[config.mk]
export PLATFORM = ihp-sg13g2
export DESIGN_NAME = uart_tx
export DESIGN_NICKNAME = d
export VERILOG_FILES = /design/src/rtl/uart_pkg.sv /design/src/rtl/uart_tx_fifo.sv /design/src/rtl/uart_tx.sv
export SDC_FILE = /design/constraint.sdc
export NUM_CORES = 1
export LEC_CHECK = 0
export BUFFER_PORTS_ARGS = -buffer_cell sg13g2_buf_2
export CELL_PAD_IN_SITES_DETAIL_PLACEMENT = 1
export CELL_PAD_IN_SITES_GLOBAL_PLACEMENT = 1
export CORE_MARGIN = 17
export CORE_UTILIZATION = 35
export DETAILED_ROUTE_END_ITERATION = 12
export PLACE_DENSITY = 0.66
export SYNTH_ARGS = -nofsm -noshare
export SYNTH_HDL_FRONTEND = slang
export SYNTH_SLANG_ARGS = --single-unit
[constraint.sdc]
create_clock -name tx_clk -period 1.8 [get_ports tx_clk]
set_clock_uncertainty 0.15 [all_clocks]
set_input_delay 0 -clock tx_clk [delete_from_list [all_inputs] [get_ports tx_clk]]
set_output_delay 0 -clock tx_clk [all_outputs]
set_load 0.02 [all_outputs]
[src/rtl/uart_pkg.sv]
// Shared UART definitions: frame FSM state encoding, data width and the baud-rate
// helper used by both the transmitter and the receiver.
package uart_pkg;

  typedef enum logic [2:0] {
    IDLE,
    START,
    DATA,
    PARITY,
    STOP
  } uart_state_e;

  localparam int DATA_BITS = 8;

  // Rounded to nearest, so 10 MHz / 19200 baud yields 521.
  function automatic int clks_per_bit(input int clk_hz, input int baud);
    return (clk_hz + baud / 2) / baud;
  endfunction

endpackage

[src/rtl/uart_tx_fifo.sv]
// Synchronous first-word-fall-through FIFO with occupancy count. It is generic in
// width and depth so the receive path can reuse it.
module uart_tx_fifo #(
  parameter int WIDTH = 8,
  parameter int DEPTH = 4
) (
  input  logic                     i_clk,
  input  logic                     i_rst,
  input  logic                     i_push,
  input  logic [WIDTH-1:0]         i_data,
  input  logic                     i_pop,
  output logic [WIDTH-1:0]         o_data,
  output logic                     o_full,
  output logic                     o_empty,
  output logic [$clog2(DEPTH):0]   o_count
);

  localparam int PTR_W = $clog2(DEPTH);
  localparam logic [PTR_W:0] FULL_CNT = (PTR_W + 1)'(DEPTH);

  logic [WIDTH-1:0] r_mem [DEPTH];
  logic [PTR_W-1:0] r_wr_ptr;
  logic [PTR_W-1:0] r_rd_ptr;
  logic [PTR_W:0]   r_count;
  logic             w_push_ok;
  logic             w_pop_ok;

  // A full FIFO refuses a push even when a pop frees a slot in the same cycle.
  assign o_full    = (r_count == FULL_CNT);
  assign o_empty   = (r_count == '0);
  assign w_push_ok = i_push && !o_full;
  assign w_pop_ok  = i_pop && !o_empty;
  assign o_data    = r_mem[r_rd_ptr];
  assign o_count   = r_count;

  // NOTE: storage has no reset; an empty count already makes stale words invisible.
  always_ff @(posedge i_clk) begin
    if (w_push_ok) r_mem[r_wr_ptr] <= i_data;
  end

  // NOTE: registers use <= so every one of them samples pre-edge values.
  always_ff @(posedge i_clk) begin
    if (i_rst) begin
      r_wr_ptr <= '0;
      r_rd_ptr <= '0;
      r_count  <= '0;
    end else begin
      if (w_push_ok) r_wr_ptr <= r_wr_ptr + PTR_W'(1);
      if (w_pop_ok)  r_rd_ptr <= r_rd_ptr + PTR_W'(1);
      case ({w_push_ok, w_pop_ok})
        2'b10:   r_count <= r_count + (PTR_W + 1)'(1);
        2'b01:   r_count <= r_count - (PTR_W + 1)'(1);
        default: r_count <= r_count;
      endcase
    end
  end

endmodule

[src/rtl/uart_tx.sv]
// UART transmitter: buffers bytes in a small FIFO and sends 8N1 frames (optional
// parity). tx_out and tx_done are registered from the current state, one cycle behind it.
module uart_tx
  import uart_pkg::*;
#(
  parameter int CLKS_PER_BIT = 521,
  parameter int FIFO_DEPTH   = 4,
  parameter int PARITY_EN    = 0,
  parameter int PARITY_ODD   = 0
) (
  input  logic       tx_clk,
  input  logic       rst,
  input  logic [7:0] tx_in,
  input  logic       tx_valid,
  output logic       tx_ready,
  output logic       tx_out,
  output logic       tx_busy,
  output logic       tx_done
);

  localparam int              CNT_W      = $clog2(CLKS_PER_BIT);
  localparam logic [CNT_W-1:0] LAST_CNT  = CNT_W'(CLKS_PER_BIT - 1);
  localparam logic [2:0]      LAST_BIT   = 3'(DATA_BITS - 1);
  localparam logic            ODD_BIT    = (PARITY_ODD != 0);
  localparam int              FCNT_W     = $clog2(FIFO_DEPTH) + 1;

  uart_state_e       r_state;
  uart_state_e       w_next_state;
  logic [CNT_W-1:0]  r_clk_cnt;
  logic [2:0]        r_bit_idx;
  logic [7:0]        r_shreg;
  logic              r_parity;
  logic              r_tx_out;
  logic              r_done;

  logic [7:0]        w_head;
  logic              w_full;
  logic              w_empty;
  logic [FCNT_W-1:0] w_count;
  logic              w_pop;
  logic              w_bit_end;
  logic              w_tx_out_next;
  logic              w_done_next;

  uart_tx_fifo #(
    .WIDTH (8),
    .DEPTH (FIFO_DEPTH)
  ) u_fifo (
    .i_clk   (tx_clk),
    .i_rst   (rst),
    .i_push  (tx_valid),
    .i_data  (tx_in),
    .i_pop   (w_pop),
    .o_data  (w_head),
    .o_full  (w_full),
    .o_empty (w_empty),
    .o_count (w_count)
  );

  assign w_bit_end = (r_clk_cnt == LAST_CNT);
  assign tx_ready  = !w_full;
  assign tx_busy   = (r_state != IDLE) || (w_count != '0);
  assign tx_out    = r_tx_out;
  assign tx_done   = r_done;

  always_ff @(posedge tx_clk) begin
    if (rst) r_state <= IDLE;
    else     r_state <= w_next_state;
  end

  always_comb begin
    // NOTE: every signal driven here gets a default first, so no path can infer a latch.
    w_next_state  = r_state;
    w_pop         = 1'b0;
    w_done_next   = 1'b0;
    w_tx_out_next = 1'b1;
    unique case (r_state)
      IDLE: begin
        if (!w_empty) begin
          w_pop        = 1'b1;
          w_next_state = START;
        end
      end
      START: begin
        w_tx_out_next = 1'b0;
        if (w_bit_end) w_next_state = DATA;
      end
      DATA: begin
        w_tx_out_next = r_shreg[0];
        if (w_bit_end && r_bit_idx == LAST_BIT) begin
          if (PARITY_EN != 0) w_next_state = PARITY;
          else                w_next_state = STOP;
        end
      end
      PARITY: begin
        w_tx_out_next = r_parity;
        if (w_bit_end) w_next_state = STOP;
      end
      STOP: begin
        if (w_bit_end) begin
          w_done_next = 1'b1;
          // Chain straight into the next frame so queued bytes leave with no idle gap.
          if (!w_empty) begin
            w_pop        = 1'b1;
            w_next_state = START;
          end else begin
            w_next_state = IDLE;
          end
        end
      end
      default: w_next_state = IDLE;
    endcase
  end

  always_ff @(posedge tx_clk) begin
    if (rst) begin
      r_clk_cnt <= '0;
      r_bit_idx <= '0;
      r_shreg   <= '0;
      r_parity  <= 1'b0;
      r_tx_out  <= 1'b1;
      r_done    <= 1'b0;
    end else begin
      r_tx_out <= w_tx_out_next;
      r_done   <= w_done_next;
      if (w_pop) begin
        r_shreg   <= w_head;
        r_bit_idx <= '0;
        r_clk_cnt <= '0;
        // Taken from the popped byte; the shift register is consumed as bits go out.
        r_parity  <= (^w_head) ^ ODD_BIT;
      end else if (r_state != IDLE) begin
        r_clk_cnt <= w_bit_end ? '0 : r_clk_cnt + CNT_W'(1);
        if (r_state == DATA && w_bit_end) begin
          r_shreg   <= {1'b0, r_shreg[7:1]};
          r_bit_idx <= r_bit_idx + 3'd1;
        end
      end
    end
  end

endmodule

# Word-level counts from Yosys, hierarchy flattened
# Memories as Yosys holds them, arrays and structs flattened. A register that Yosys moved wholly into a read port is not among the register bits.
# Index checks and enable logic that the tools add are counted.
[word_totals]
ff_bits = 34
latchBits = 0
ram_bits = 32
romBits = 0
out_inout_bits = 4
word_cells = 73
mem_count = 1
[mem_list]
columns = ["memory", "words", "word_bits", "rd", "rd_ports_with_merged_regs", "wr", "line", "text"]
rows = [
  ["u_fifo.r_mem", 4, 8, 1, 1, 1, "uart_tx_fifo.sv:21", "logic [WIDTH-1:0] r_mem [DEPTH];"],
]
[classes]
add_sub_neg = 6
mul = 0
div_mod_pow = 0
n_lt_le_gt_ge = 0
eq_ne = 14
shifts = 0
muxes = 21
n_bitwise = 1
n_reduce_logical = 20
[ops]
columns = ["op", "count"]
rows = [
  ["$mux W8", 3],
  ["$mux W3", 5],
  ["$pmux W3 S5", 1],
  ["$add A10 B1 Y10 const B", 1],
  ["$eq A10 B10 Y1 const B", 1],
  ["$mux W10", 1],
  ["$ne A2 B2 Y1 const B", 5],
  ["$eq A3 B3 Y1 const B", 3],
  ["$reduce_xor A8 Y1", 1],
  ["$add A3 B1 Y3 const B", 2],
  ["$eq A3 B2 Y1 const B", 2],
  ["$logic_not A3 Y1", 2],
  ["$mux W1", 6],
  ["$pmux W3 S2", 1],
  ["$reduce_bool A2 Y1", 3],
  ["$reduce_bool A3 Y1", 2],
  ["$reduce_and A5 Y1", 1],
  ["$add A2 B1 Y2 const B", 2],
  ["$logic_and A1 B1 Y1", 4],
  ["$mux W2", 2],
  ["$reduce_and A2 Y1", 2],
  ["$reduce_or A2 Y1", 2],
  ["$eq A3 B1 Y1 const B", 1],
  ["$pmux W1 S3", 1],
  ["other kinds (7)", 8],
]

# Longest topological paths before layout
# Gate-level depths: netlist of the first run.
[depth]
depth_word = 7
ltp_mapped = 8
ltp_nobuf = 6

# Hierarchy
# From an unflattened synthesis of the first run, not the netlist that was laid out.
[hier_totals]
hier_cells = 283
area_unflattened_um2 = 6020.0
[by_module_without_submodules]
columns = ["module", "n_inst", "cells_each", "area_each_um2", "seq_area_each_um2"]
rows = [
  ["uart_tx_fifo", 1, 134, 3458.2, 2008.5],
  ["uart_tx", 1, 149, 2561.7, 1322.7],
]

# Least setup slack after synthesis of the first run
# Ideal clock, no wire load.
[synth_path]
path_type = "register to register"
from = "register r_clk_cnt[5]"
to = "register u_fifo.r_count[1], in the netlist u_fifo.o_count[1]"
setup_time_ns = 0.124
t_arrival_ns = 1.118
t_required_ns = 1.526
setup_slack_ns = 0.407
stages_incl_launch_ff = 9
n_path_buf = 2
synth_period_minus_slack_ns = 1.393
cell_sequence = "dfrbpq_1 > nor4_2 > nand4_1 > buf_4 > a221oi_1 > buf_4 > nand3b_1 > a21o_1 > a21oi_2"
[synth_between]
elab_chain_len = 6
elab_cells_between_ends = 8
[synth_lines]
columns = ["item", "line", "text"]
rows = [
  ["start: declaration", "uart_tx.sv:29", "logic [CNT_W-1:0] r_clk_cnt;"],
  ["start signal: assignment", "uart_tx.sv:133", "r_clk_cnt <= w_bit_end ? '0 : r_clk_cnt + CNT_W'(1);"],
  ["$eq A10 B10 Y1 *", "uart_tx.sv:60", "assign w_bit_end = (r_clk_cnt == LAST_CNT);"],
  ["$mux W1 *", "uart_tx.sv:100", "if (w_bit_end) begin"],
  ["$pmux W1 S2 *", "uart_tx.sv:77", "unique case (r_state)"],
  ["$logic_and A1 B1 Y1 *", "uart_tx_fifo.sv:32", "assign w_pop_ok = i_pop && !o_empty;"],
  ["$eq A2 B1 Y1 or $eq A2 B2 Y1 (tied branches)", "uart_tx_fifo.sv:50", "case ({w_push_ok, w_pop_ok})"],
  ["$pmux W3 S2 or $reduce_bool A2 Y1 (tied branches)", "-", ""],
  ["end signal: assignment", "uart_tx_fifo.sv:51", "2'b10: r_count <= r_count + (PTR_W + 1)'(1);"],
  ["end signal: assignment", "uart_tx_fifo.sv:52", "2'b01: r_count <= r_count - (PTR_W + 1)'(1);"],
  ["end signal: assignment", "uart_tx_fifo.sv:53", "default: r_count <= r_count;"],
  ["end: declaration", "uart_tx_fifo.sv:24", "logic [PTR_W:0] r_count;"],
]
# Mark *: on every way between the ends. The rest lies on a longest branch, timed or not.
# A chain may end at the register's enable or synchronous reset.

# Worst setup path after layout of the first run
[layout_path]
from = "register r_clk_cnt[5]"
to = "register r_shreg[7]"
[layout_between]
elab_chain_len = 5
elab_cells_between_ends = 8
[layout_lines]
columns = ["item", "line", "text"]
rows = [
  ["$eq A10 B10 Y1 *", "uart_tx.sv:60", ""],
  ["$mux W1", "uart_tx.sv:100", ""],
  ["$pmux W1 S2", "uart_tx.sv:77", ""],
  ["$reduce_bool A2 Y1 (no source line)", "-", ""],
  ["$reduce_and A2 Y1 (no source line)", "-", ""],
  ["end signal: assignment", "uart_tx.sv:127", "r_shreg <= w_head;"],
  ["end signal: assignment", "uart_tx.sv:135", "r_shreg <= {1'b0, r_shreg[7:1]};"],
  ["end: declaration", "uart_tx.sv:31", "logic [7:0] r_shreg;"],
]
# Marked as above.

==> metrics.md, run 1 <==
| Metric | Value |
|---|---|
| # clock sinks | 68 |
| CTS H-tree lvls | 4 |
| I/O pins | 15 |
| Distinct cells, synth | 31 |
| Area Overhead vs Synth | 22.0% |
| Most area-hungry cell type in the Yosys netlist | dfrbpq_1 |
| Peak VDD IR | 10.8 mV |
| Via-to-Cell Ratio | 5.37 |
| Hold path cells | 3 |
| Worst EP required | 1.86 ns |
| Die Height | 163 microns |
| Initial antenna violation count | 0 |
| Vias in the first global route | 2,330 |
| Crit path from | r_clk_cnt[5] |
| Post-DP Area | 0.00641 sq mm |
| Most frequent cells in the layout | dfrbpq_1 (68), tiehi (68), mux2_1 (32) |
| Sequential area share after synthesis | 57.4% |
| Final cycle utilization of the critical path | 93.2% |
| Largest net degree at the start of global routing | 17 |
| Gate Count Post-Synth | 270 |
| Metal3 wire length | 3800 microns |
| Global-route wire length before repair | 14,700 microns |
| Detailed placer's ending HPWL | 6190 microns |
| DR iter-0 viols | 44 |
| Die width | 163 microns |
| Critical Path Sink Type | register |
| Reg area | 0.00333 sq mm |
| WHS | 0.0327 ns |
| Worst Path Arrival | 1.74 ns |
| Drt first pass iters | 4 |
| CP Max Fanout | 8 |
| Min cycle time layout | 1.68 ns |
| Fmax | 0.596 GHz |
| Routed length on Metal4 | 132 microns |
| Critical Path Start Type | register |
| TritonCTS clock tree | built |
| DRT Metal2 WL | 4980 microns |
| Worst slew margin | 76.5% |
| Final Max Slew Viols | 0 |
| Pwr/cell area | 666 mW/mm^2 |
| Failing checks | fanout limit |
| Routed wire per std cell | 22.4 microns |
| Leakage power | 560 nW |
| Mapped cell area | 0.00580 sq mm |
| R2R Path Start | r_clk_cnt[5] |
| Fillers | 1,051 |
| R2R depth | 9 |
| RD Place Congestion | 0.457 |
| Pre-CTS setup slack | 0.0948 ns |
| Setup-failing EPs final | 0 |
| Buffers on Ports | 14 |
| Via count | 2,132 |
| Final Worst Setup Slack | 0.122 ns |
| Tot Pwr | 4.71 mW |
| Design Area, Final | 0.00707 sq mm |
| Number of buffers created by CTS | 17 |
| Site Rows | 33 |
| Grt ovf | 0 |
| Area share of the leading cell type in the synthesized netlist | 57.4% |
| Final ANT Viol Nets | 0 |
| Final net count | 398 |
| Tap Count | 0 |
| Total GRT Usage | 5.01% |
| Outcome | complete, but fails checks |
| Syn Area/Cell | 21.5 sq um |
| Final WL | 8910 microns |
| Multi-input gate area | 0.00227 sq mm |
| Share of layout cells above drive strength 1 | 10.6% |
| Worst hold start | rst |
| Max cap viols | 0 |
| Worst Max-Slew Pin Slew | 0.590 ns |
| Clock-pin slew on the worst setup and hold paths | 0.03 ns |
| Die area | 0.0265 sq mm |
| N_diodes | 0 |
| Synth area leaders | dfrbpq_1 (57%), mux2_1 (10%), mux4_1 (5.3%) |
| Clock Latency Late Sink | 0.33 ns |
| Hold WC Path Type | in -> reg |
| Drt drc | 0 |
| Hold Vio Cnt, Final | 0 |
| Core Footprint | 0.0160 sq mm |
| #FFs+latches synth | 68 |
| Max-fanout violation count | 1 |
| YS warnings | 1 |
| CP Class | reg -> reg |
| Initial core utilization | 36.3% |
| Max clock buf depth | 2 |
| Root Buffer | buf_4 |
-- final timing paths --
path	endpoint	slack, ns
min	tx_done	0.03
max reg2reg	r_shreg[7]	0.12
max	r_shreg[7]	0.12
min reg2reg	r_shreg[1]	0.15
-- state kept, by name, summed over array words and instances (netlist names), named ones only --
register         cells
r_bit_idx            3
r_clk_cnt           10
r_parity             1
r_shreg              8
r_state              3
tx_done              1
tx_out               1
u_fifo.o_count       3
u_fifo.r_mem        32
u_fifo.r_rd_ptr      2
u_fifo.r_wr_ptr      2
-- per-layer routing --
metal / vias up / share of wire (%) / track usage (%)
Metal3: 11 / 43 / 7.84
Metal5: - / 0 / 0
Metal2: 941 / 56 / 12.8
Metal1: 1180 / - / -
Metal4: 0 / 1.5 / 0
-- power by group --
group	switching, mW	internal [mW]
sequential	0.149	2.52
clock	0.436	0.689
combinational	0.426	0.486
-- worst max-delay path, stage by stage (launching register included) --
cell	delay, ns
dfrbpq_1	0.21
nor4_2	0.16
nand4_1	0.12
buf_2	0.12
a221oi_1	0.27
buf_1	0.18
buf_1	0.18
nor3_1	0.07
a21oi_1	0.07
nor2_1	0.04
-- repair_timing --
action,in CTS,in global routing
endpoints found under the setup margin,0,24
hold buffers,10,0
setup buffers,0,4
hold endpoints to repair,54,0
resized for setup,0,0
-- cell families (layout without fill, tap and decap cells) --
kind of cell / after synthesis / count (layout) / share of synthesized area (%)
simple gates: 83 / 83 / 12.6
flops: 68 / 68 / 57.4
mux: 40 / 40 / 15.3
compound gates: 31 / 31 / 5.31
xor+xnor: 24 / 24 / 6.01
buf+inv: 23 / 83 / 3.22
other cells: 1 / 68 / 0.125
-- area by class of cell --
type	count	share of cell area, %
Timing Repair Buffer	44	6.54
Tie cell	68	6.98
Multi-Input combinational cell	178	32.1
Clock inverter	12	0.924
Sequential cell	68	47.1
Clock buffer	17	5.54
Inverter	10	0.770
-- Yosys cell counts --
cell,instances
a21o_1,1
a21oi_1,19
a21oi_2,1
a221oi_1,1
a22oi_1,7
and2_1,2
and3_1,1
buf_1,6
buf_2,4
buf_4,2
buf_8,1
dfrbpq_1,68
inv_1,10
mux2_1,32
mux4_1,8
nand2_1,19
nand3_1,9
nand3b_1,4
nand4_1,3
nor2_1,29
nor2b_1,2
nor3_1,6
nor3_2,1
nor4_1,2
nor4_2,2
o21ai_1,2
or2_1,2
or3_2,1
tiehi,1
xnor2_1,16
xor2_1,8
-- metrics by stage --
step | instances | TNS, ns | utilization, %
global placement | 354 | 0 | 40.1
finish | 397 | 0 | 44.2
CTS | 393 | 0 | 44.0
detailed placement | 354 | 0 | 40.1
global route | 397 | -0.0116 | 44.2
floorplan | 337 | 0 | -
No activity file was read; power rests on OpenSTA's default activity.
==> inputs of run 2 (changes only) <==
Settings changed: CORE_UTILIZATION 35 to 45, PLACE_DENSITY 0.66 to 0.8.
==> run 2 against run 1 <==
  * The flow still finishes with violations (fanout limit)
  * Fmax is 3.2% higher
  * Clock-buffer cell count unchanged
  * Routed wire length decreased by 0.61%
  * Power barely moved
==> metrics.md, run 2 (synthesis results as in run 1) <==
| Metric | Value |
|---|---|
| Initial antenna violation count | 0 (unchanged) |
| Fin util | 57.0% (+13 points) |
| Leakage power | 336 nW (-40%) |
| RSZ-0062 raised after global routing | false |
| Site Rows | 29 (-12%) |
| Via count | 2,176 (+2.1%) |
| CP Cell Sequence | nor2_1 > a21oi_1 > nand3_1 > mux2_1 |
| N_diodes | 0 (unchanged) |
| Max-fanout violation count | 1 (unchanged) |
| Setup-failing EPs final | 0 (unchanged) |
| Critical Path Sink Type | register |
| Most frequent cells in the layout | dfrbpq_1 (68), tiehi (68), mux2_1 (32) |
| Clock Latency Late Sink | 0.33 ns (about the same) |
| Final ANT Viol Nets | 0 (unchanged) |
| Min cycle time layout | 1.63 ns (-0.0513 ns) |
| Core Footprint | 0.0124 sq mm (-23%) |
| Final Max Slew Viols | 0 (unchanged) |
| Top Registers | u_fifo.r_mem (32), r_clk_cnt (10), r_shreg (8) |
| Grt ovf | 0 (unchanged) |
| Clock-pin slew on the worst setup and hold paths | 0.03 ns (about the same) |
| Failing checks | fanout limit |
| Pwr/cell area | 669 mW/mm^2 (+0.50%) |
| Largest reg by FF count | u_fifo.r_mem |
| Tot Pwr | 4.71 mW (about the same) |
| I/O pins | 15 (unchanged) |
| Share of layout cells above drive strength 1 | 9.90% (-0.68 points) |
| Worst Path Arrival | 1.69 ns (-0.05 ns) |
| Vias in the first global route | 2,376 (+2.0%) |
| Initial core utilization | 46.9% (+11 points) |
| Root Buffer | buf_4 |
| Final net count | 395 (-0.75%) |
| Worst Max-Slew Pin Slew | 0.618 ns (+0.0287 ns) |
| Final WL | 8850 microns (-0.61%) |
| Total GRT Usage | 6.09% (+1.1 points) |
| Fmax | 0.615 GHz (+3.2%) |
| Buffers on Ports | 14 (unchanged) |
| Die width | 148 microns (-9.3%) |
| Setup TNS | 0 ns (unchanged) |
| Flop2flop setup slack | 0.17 ns (+0.05 ns) |
| Outcome | complete, but fails checks |
| Die area | 0.0218 sq mm (-18%) |
| WHS | 0.0525 ns (+0.0198 ns) |
| Largest net degree at the start of global routing | 17 (unchanged) |
| Peak VDD IR | 8.92 mV (-17%) |
| Final cycle utilization of the critical path | 90.4% (-2.9 points) |
| Max cap viols | 0 (unchanged) |
| Hold Vio Cnt, Final | 0 (unchanged) |
| CP peak stage delay | 0.55 ns (+0.28 ns) |
| Routed wire per std cell | 22.5 microns (+0.15%) |
| Global-route wire length before repair | 14,800 microns (+0.64%) |
| CTS H-tree lvls | 4 (unchanged) |
| CP Class | reg -> reg |
| Hold WC Path Type | in -> reg |
| Drt drc | 0 (unchanged) |
| Highest-delay cell along the critical path | nand3_1 |
| RD Place Congestion | 0.455 (-0.35%) |
| # clock sinks | 68 (unchanged) |
| Worst slew margin | 75.3% (-1.1 points) |
| DR iter-0 viols | 85 (+93%) |
| Tap Count | 0 (unchanged) |
| Critical Path Start Type | register |
| Detailed placer's ending HPWL | 6510 microns (+5.2%) |
| Max clock buf depth | 2 (unchanged) |
| Worst EP required | 1.86 ns (about the same) |
| Largest register FFs | 32 (unchanged) |
| Area Overhead vs Synth | 21.5% |
| CTS resizes | 0 (unchanged) |
| TritonCTS clock tree | built |
| Die Height | 148 microns (-9.3%) |
| CP Max Fanout | 8 (unchanged) |
| Number of buffers created by CTS | 17 (unchanged) |
| Via-to-Cell Ratio | 5.52 (+2.8%) |
| Drt first pass iters | 4 (unchanged) |
## run 2: routing by layer
layer | track usage (%) | vias up | wire length [microns]
Metal5 | 0 | - | 0
Metal4 | 0 | 0 | 163
Metal3 | 8.98 | 35 | 3580
Metal2 | 16.2 | 964 | 5110
Metal1 | - | 1177 | -
## run 2: worst max-delay path: cells and delay by family, from the launching register on
| kind | cells | cell delay (ns) |
|---|---|---|
| AO/OA/AOI/OAI | 1 | 0.18 |
| flip-flops | 1 | 0.24 |
| multiplexers | 1 | 0.25 |
| AND/OR/NAND/NOR | 2 | 0.68 |
## run 2: per-stage QoR
stage,setup slack [ns],cell area (sq um),cells
global route,0.0415,7040,394
CTS,0.0840,7030,393
floorplan,0.407,6290,337
global placement,0.220,6410,354
finish,0.173,7040,394
detailed placement,0.110,6410,354
## run 2: path summary, 6_finish.rpt
path                                            to              start  depth (start not counted)
worst max-delay path            u_fifo.r_mem[3][2]  u_fifo.o_count[0]                          4
worst min-delay path                    r_state[2]                rst                          3
worst max register to register  u_fifo.r_mem[3][2]  u_fifo.o_count[0]                          4
worst min register to register          r_shreg[5]         r_shreg[5]                          2
## run 2: cell type report
cell class	instances	area, sq um
clock buffer	17	392
fill	769	5320
clock inverter	12	65.3
tie	68	494
sequential	68	3330
inverter	10	54.4
timing repair buffer	41	434
multi-input combinational	178	2270
## run 2: repair_timing
| action | in CTS | in global routing |
|---|---|---|
| hold buffers | 10 | 0 |
| setup endpoints to repair | 0 | 10 |
| setup buffers | 0 | 1 |
| hold endpoints to repair | 51 | 0 |
## run 2: power by group
part           internal (mW)  switching, mW
registers               2.52          0.152
clock network          0.689          0.433
logic                  0.488          0.427
total                   3.70           1.01
==> inputs of run 3 (changes only) <==
Settings changed: ABC_AREA set to 1, CORE_UTILIZATION 45 to 49, PLACE_DENSITY 0.8 to 0.89, SLEW_MARGIN set to 25.
==> run 3 against run 2 <==
  * First-iteration DRC count increased by 49%
  * Setup slack got worse by 0.0087 ns
  * Core utilization is 2.1 points higher
  * The run still ends with fanout limit unresolved
  * Non-clock buffer count increased by 7
  * Power increased by 26%
  * Worst hold slack better by 0.021 ns
  * Global-route usage grew 1.2 points
  * Synthesized cell count is 60% higher
  * Via count rose by 38%
  * Clock-buffer cell count unchanged
  * Combinational power is 97% higher
==> metrics.md, run 3 <==
| Metric | Value |
|---|---|
| Outcome | complete, but fails checks |
| Failing checks | fanout limit |
| TritonCTS clock tree | built |
| Hold Vio Cnt, Final | 0 (unchanged) |
| RSZ-0062 raised after global routing | false |
| Die width | 150 microns (+1.4%) |
| #FFs+latches synth | 68 (unchanged) |
| Worst Path Arrival | 1.70 ns (about the same) |
| Leakage power | 310 nW (-7.7%) |
| Site Rows | 30 (+3.4%) |
| Gate Count Post-Synth | 431 (+60%) |
| Routed wire per std cell | 19.9 microns (-11%) |
| Die area | 0.0224 sq mm (+2.8%) |
| Placed insts | 517 (+46%) |
| Via-to-Cell Ratio | 5.36 (-2.9%) |
| Worst EP required | 1.87 ns (about the same) |
| WHS | 0.0740 ns (+0.0214 ns) |
| # clock sinks | 68 (unchanged) |
| Post-DP Area | 0.00706 sq mm (+10%) |
| Share of layout cells above drive strength 1 | 12.5% (+2.6 points) |
| Initial core utilization | 50.1% (+3.2 points) |
| DR iter-0 viols | 127 (+49%) |
| Ys flop type | dfrbpq_1 |
| Distinct cells, synth | 31 (unchanged) |
| Detailed placer's ending HPWL | 8520 microns (+31%) |
| RD Place Congestion | 0.454 (-0.24%) |
| Worst Max-Slew Pin Slew | 0.336 ns (-0.283 ns) |
| Most frequent cells in the layout | nand2_1 (109), dfrbpq_1 (68), tiehi (68) |
| Fillers | 923 (+20%) |
| Grt ovf | 0 (unchanged) |
| Most area-hungry cell type in the Yosys netlist | dfrbpq_1 |
| Hold WC Path Type | in -> reg |
| Die Height | 150 microns (+1.4%) |
| Pwr/cell area | 767 mW/mm^2 (+15%) |
| Fmax | 0.611 GHz (-0.53%) |
| Final ANT Viol Nets | 0 (unchanged) |
| Synth area leaders | dfrbpq_1 (51%), nand2_1 (12%), o21ai_1 (5.0%) |
| Most common cell in the netlist | nand2_1 |
| CP Class | reg -> reg |
| Largest net degree at the start of global routing | 17 (unchanged) |
| Sequential area share after synthesis | 50.9% (-6.5 points) |
| Core Footprint | 0.0131 sq mm (+5.6%) |
| Worst slew margin | 86.6% (+11 points) |
| Number of buffers created by CTS | 17 (unchanged) |
| CP Max Fanout | 5 (-3) |
| Syn Area/Cell | 15.2 sq um (-29%) |
| Area share of the leading cell type in the synthesized netlist | 50.9% (-6.5 points) |
| Leading cell type in the layout, fill and taps excluded | nand2_1 |
| Tap Count | 0 (unchanged) |
| Mapped cell area | 0.00654 sq mm (+13%) |
| Critical Path Sink Type | register |
| Final cycle utilization of the critical path | 90.9% (+0.48 points) |
| Top Registers | u_fifo.r_mem (32), r_clk_cnt (10), r_shreg (8) |
| I/O pins | 15 (unchanged) |
| Via count | 3,004 (+38%) |
| Drt drc | 0 (unchanged) |
| Post-synth top cells | nand2_1 (109), dfrbpq_1 (68), nor2_1 (39), o21ai_1 (36), inv_1 (35) |
| Clock-pin slew on the worst setup and hold paths | 0.03 ns (about the same) |
| Max cap viols | 0 (unchanged) |
| Largest reg by FF count | u_fifo.r_mem |
| Total GRT Usage | 7.34% (+1.2 points) |
| Fin cells | 560 (+42%) |
| Global-route wire length before repair | 18,600 microns (+25%) |
| Root Buffer | buf_4 |
| Initial antenna violation count | 0 (unchanged) |
| Setup-failing EPs final | 0 (unchanged) |
| Setup TNS | 0 ns (unchanged) |
| YS warnings | 1 (unchanged) |
| Vias in the first global route | 3,166 (+33%) |
| Critical Path Start Type | register |
| CTS H-tree lvls | 4 (unchanged) |
| Tot Pwr | 5.92 mW (+26%) |
| Clock Latency Late Sink | 0.34 ns (about the same) |
| Area Overhead vs Synth | 18.0% |
| Buffers on Ports | 14 (unchanged) |
| Final Max Slew Viols | 0 (unchanged) |
| Max-fanout violation count | 1 (unchanged) |
| Final WL | 11,200 microns (+26%) |
| Largest register FFs | 32 (unchanged) |
| Design Area, Final | 0.00772 sq mm (+9.6%) |
| Drt first pass iters | 4 (unchanged) |
| Min cycle time layout | 1.64 ns (+0.00872 ns) |
| Peak VDD IR | 10.4 mV (+17%) |
| N_diodes | 0 (unchanged) |
| Max clock buf depth | 2 (unchanged) |
| Final net count | 561 (+42%) |
==> run 3: changes by cell type after synthesis, sizes merged, moves of 15 or more <==
cell / before / now
nand2: 19 / 123
o21ai: 2 / 36
mux2: 32 / 0
inv: 10 / 38
nor2: 29 / 49
nand3: 9 / 24
==> run 3: path summary, 6_finish.rpt <==
| kind | startpoint | end | slack, ns | depth (start not counted) |
|---|---|---|---|---|
| hold reg to reg | u_fifo.r_mem[0][0] | u_fifo.r_mem[0][0] | 0.14 | 2 |
| hold / removal | rst | r_state[0] | 0.07 | 3 |
| setup reg to reg | r_clk_cnt[6] | u_fifo.o_count[1] | 0.16 | 12 |
| setup / recovery | r_clk_cnt[6] | u_fifo.o_count[1] | 0.16 | 12 |
==> run 3: cell families (layout without fill, tap and decap cells) <==
group	count (synthesis)	count (layout)	synth area share, %
buffers and inverters	53	115	7.60
DFF	68	68	50.9
and+or+nand+nor	236	236	30.2
xor gates and xnor gates	11	11	2.44
other	1	68	0.111
AOI/OAI and AO/OA	62	62	8.76
==> run 3: stage by stage <==
stage | utilization, % | worst slack (ns)
after global placement | 54.0 | 0.357
final | 59.1 | 0.165
after global routing | 59.1 | 0.0208
after detailed placement | 54.0 | 0.324
after floorplan | - | 0.573
after CTS | 58.9 | 0.0981
==> run 3: area by class of cell <==
class | count | area (sq um) | share of cell area [%]
clock buffers | 17 | 392 | 5.08
clock inverters | 12 | 65.3 | 0.846
inverters | 38 | 230 | 2.98
multi-input cells | 309 | 2710 | 35.1
flip-flops and latches | 68 | 3330 | 43.1
tie cells | 68 | 494 | 6.39
repair buffers | 48 | 497 | 6.44
==> run 3: critical path, stage by stage, from the launching register on <==
cell and delay, ns:
dfrbpq_1 0.20, nor2_1 0.09, nand3_1 0.10, nor2_2 0.07, nand2_2 0.07, nand2_1 0.06, nand2_2 0.10, nand2_1 0.07
inv_1 0.04, nor2_2 0.06, nand2_1 0.06, a21oi_1 0.07, dlygate4sd3_1 0.37
==> run 3: repair_timing <==
item | in CTS | in global routing
setup endpoints to repair | 0 | 1
hold endpoints to repair | 50 | 0
setup buffers | 0 | 3
resized for setup | 0 | 1
hold buffers | 11 | 0
==> run 3: layer usage <==
metal / track usage (%) / wire length, microns / share of wire [%] / up-vias
Metal5: 0 / 0 / 0 / -
Metal4: 0 / 204 / 1.8 / 0
Metal3: 10.5 / 4300 / 39 / 39
Metal2: 20.0 / 6660 / 60 / 1351
Metal1: - / - / - / 1614
==> run 3: report_power, final <==
part	switching (mW)	total [mW]	internal (mW)
Sequential	0.211	2.99	2.77
Clock	0.440	1.13	0.690
Combinational	1.07	1.80	0.730
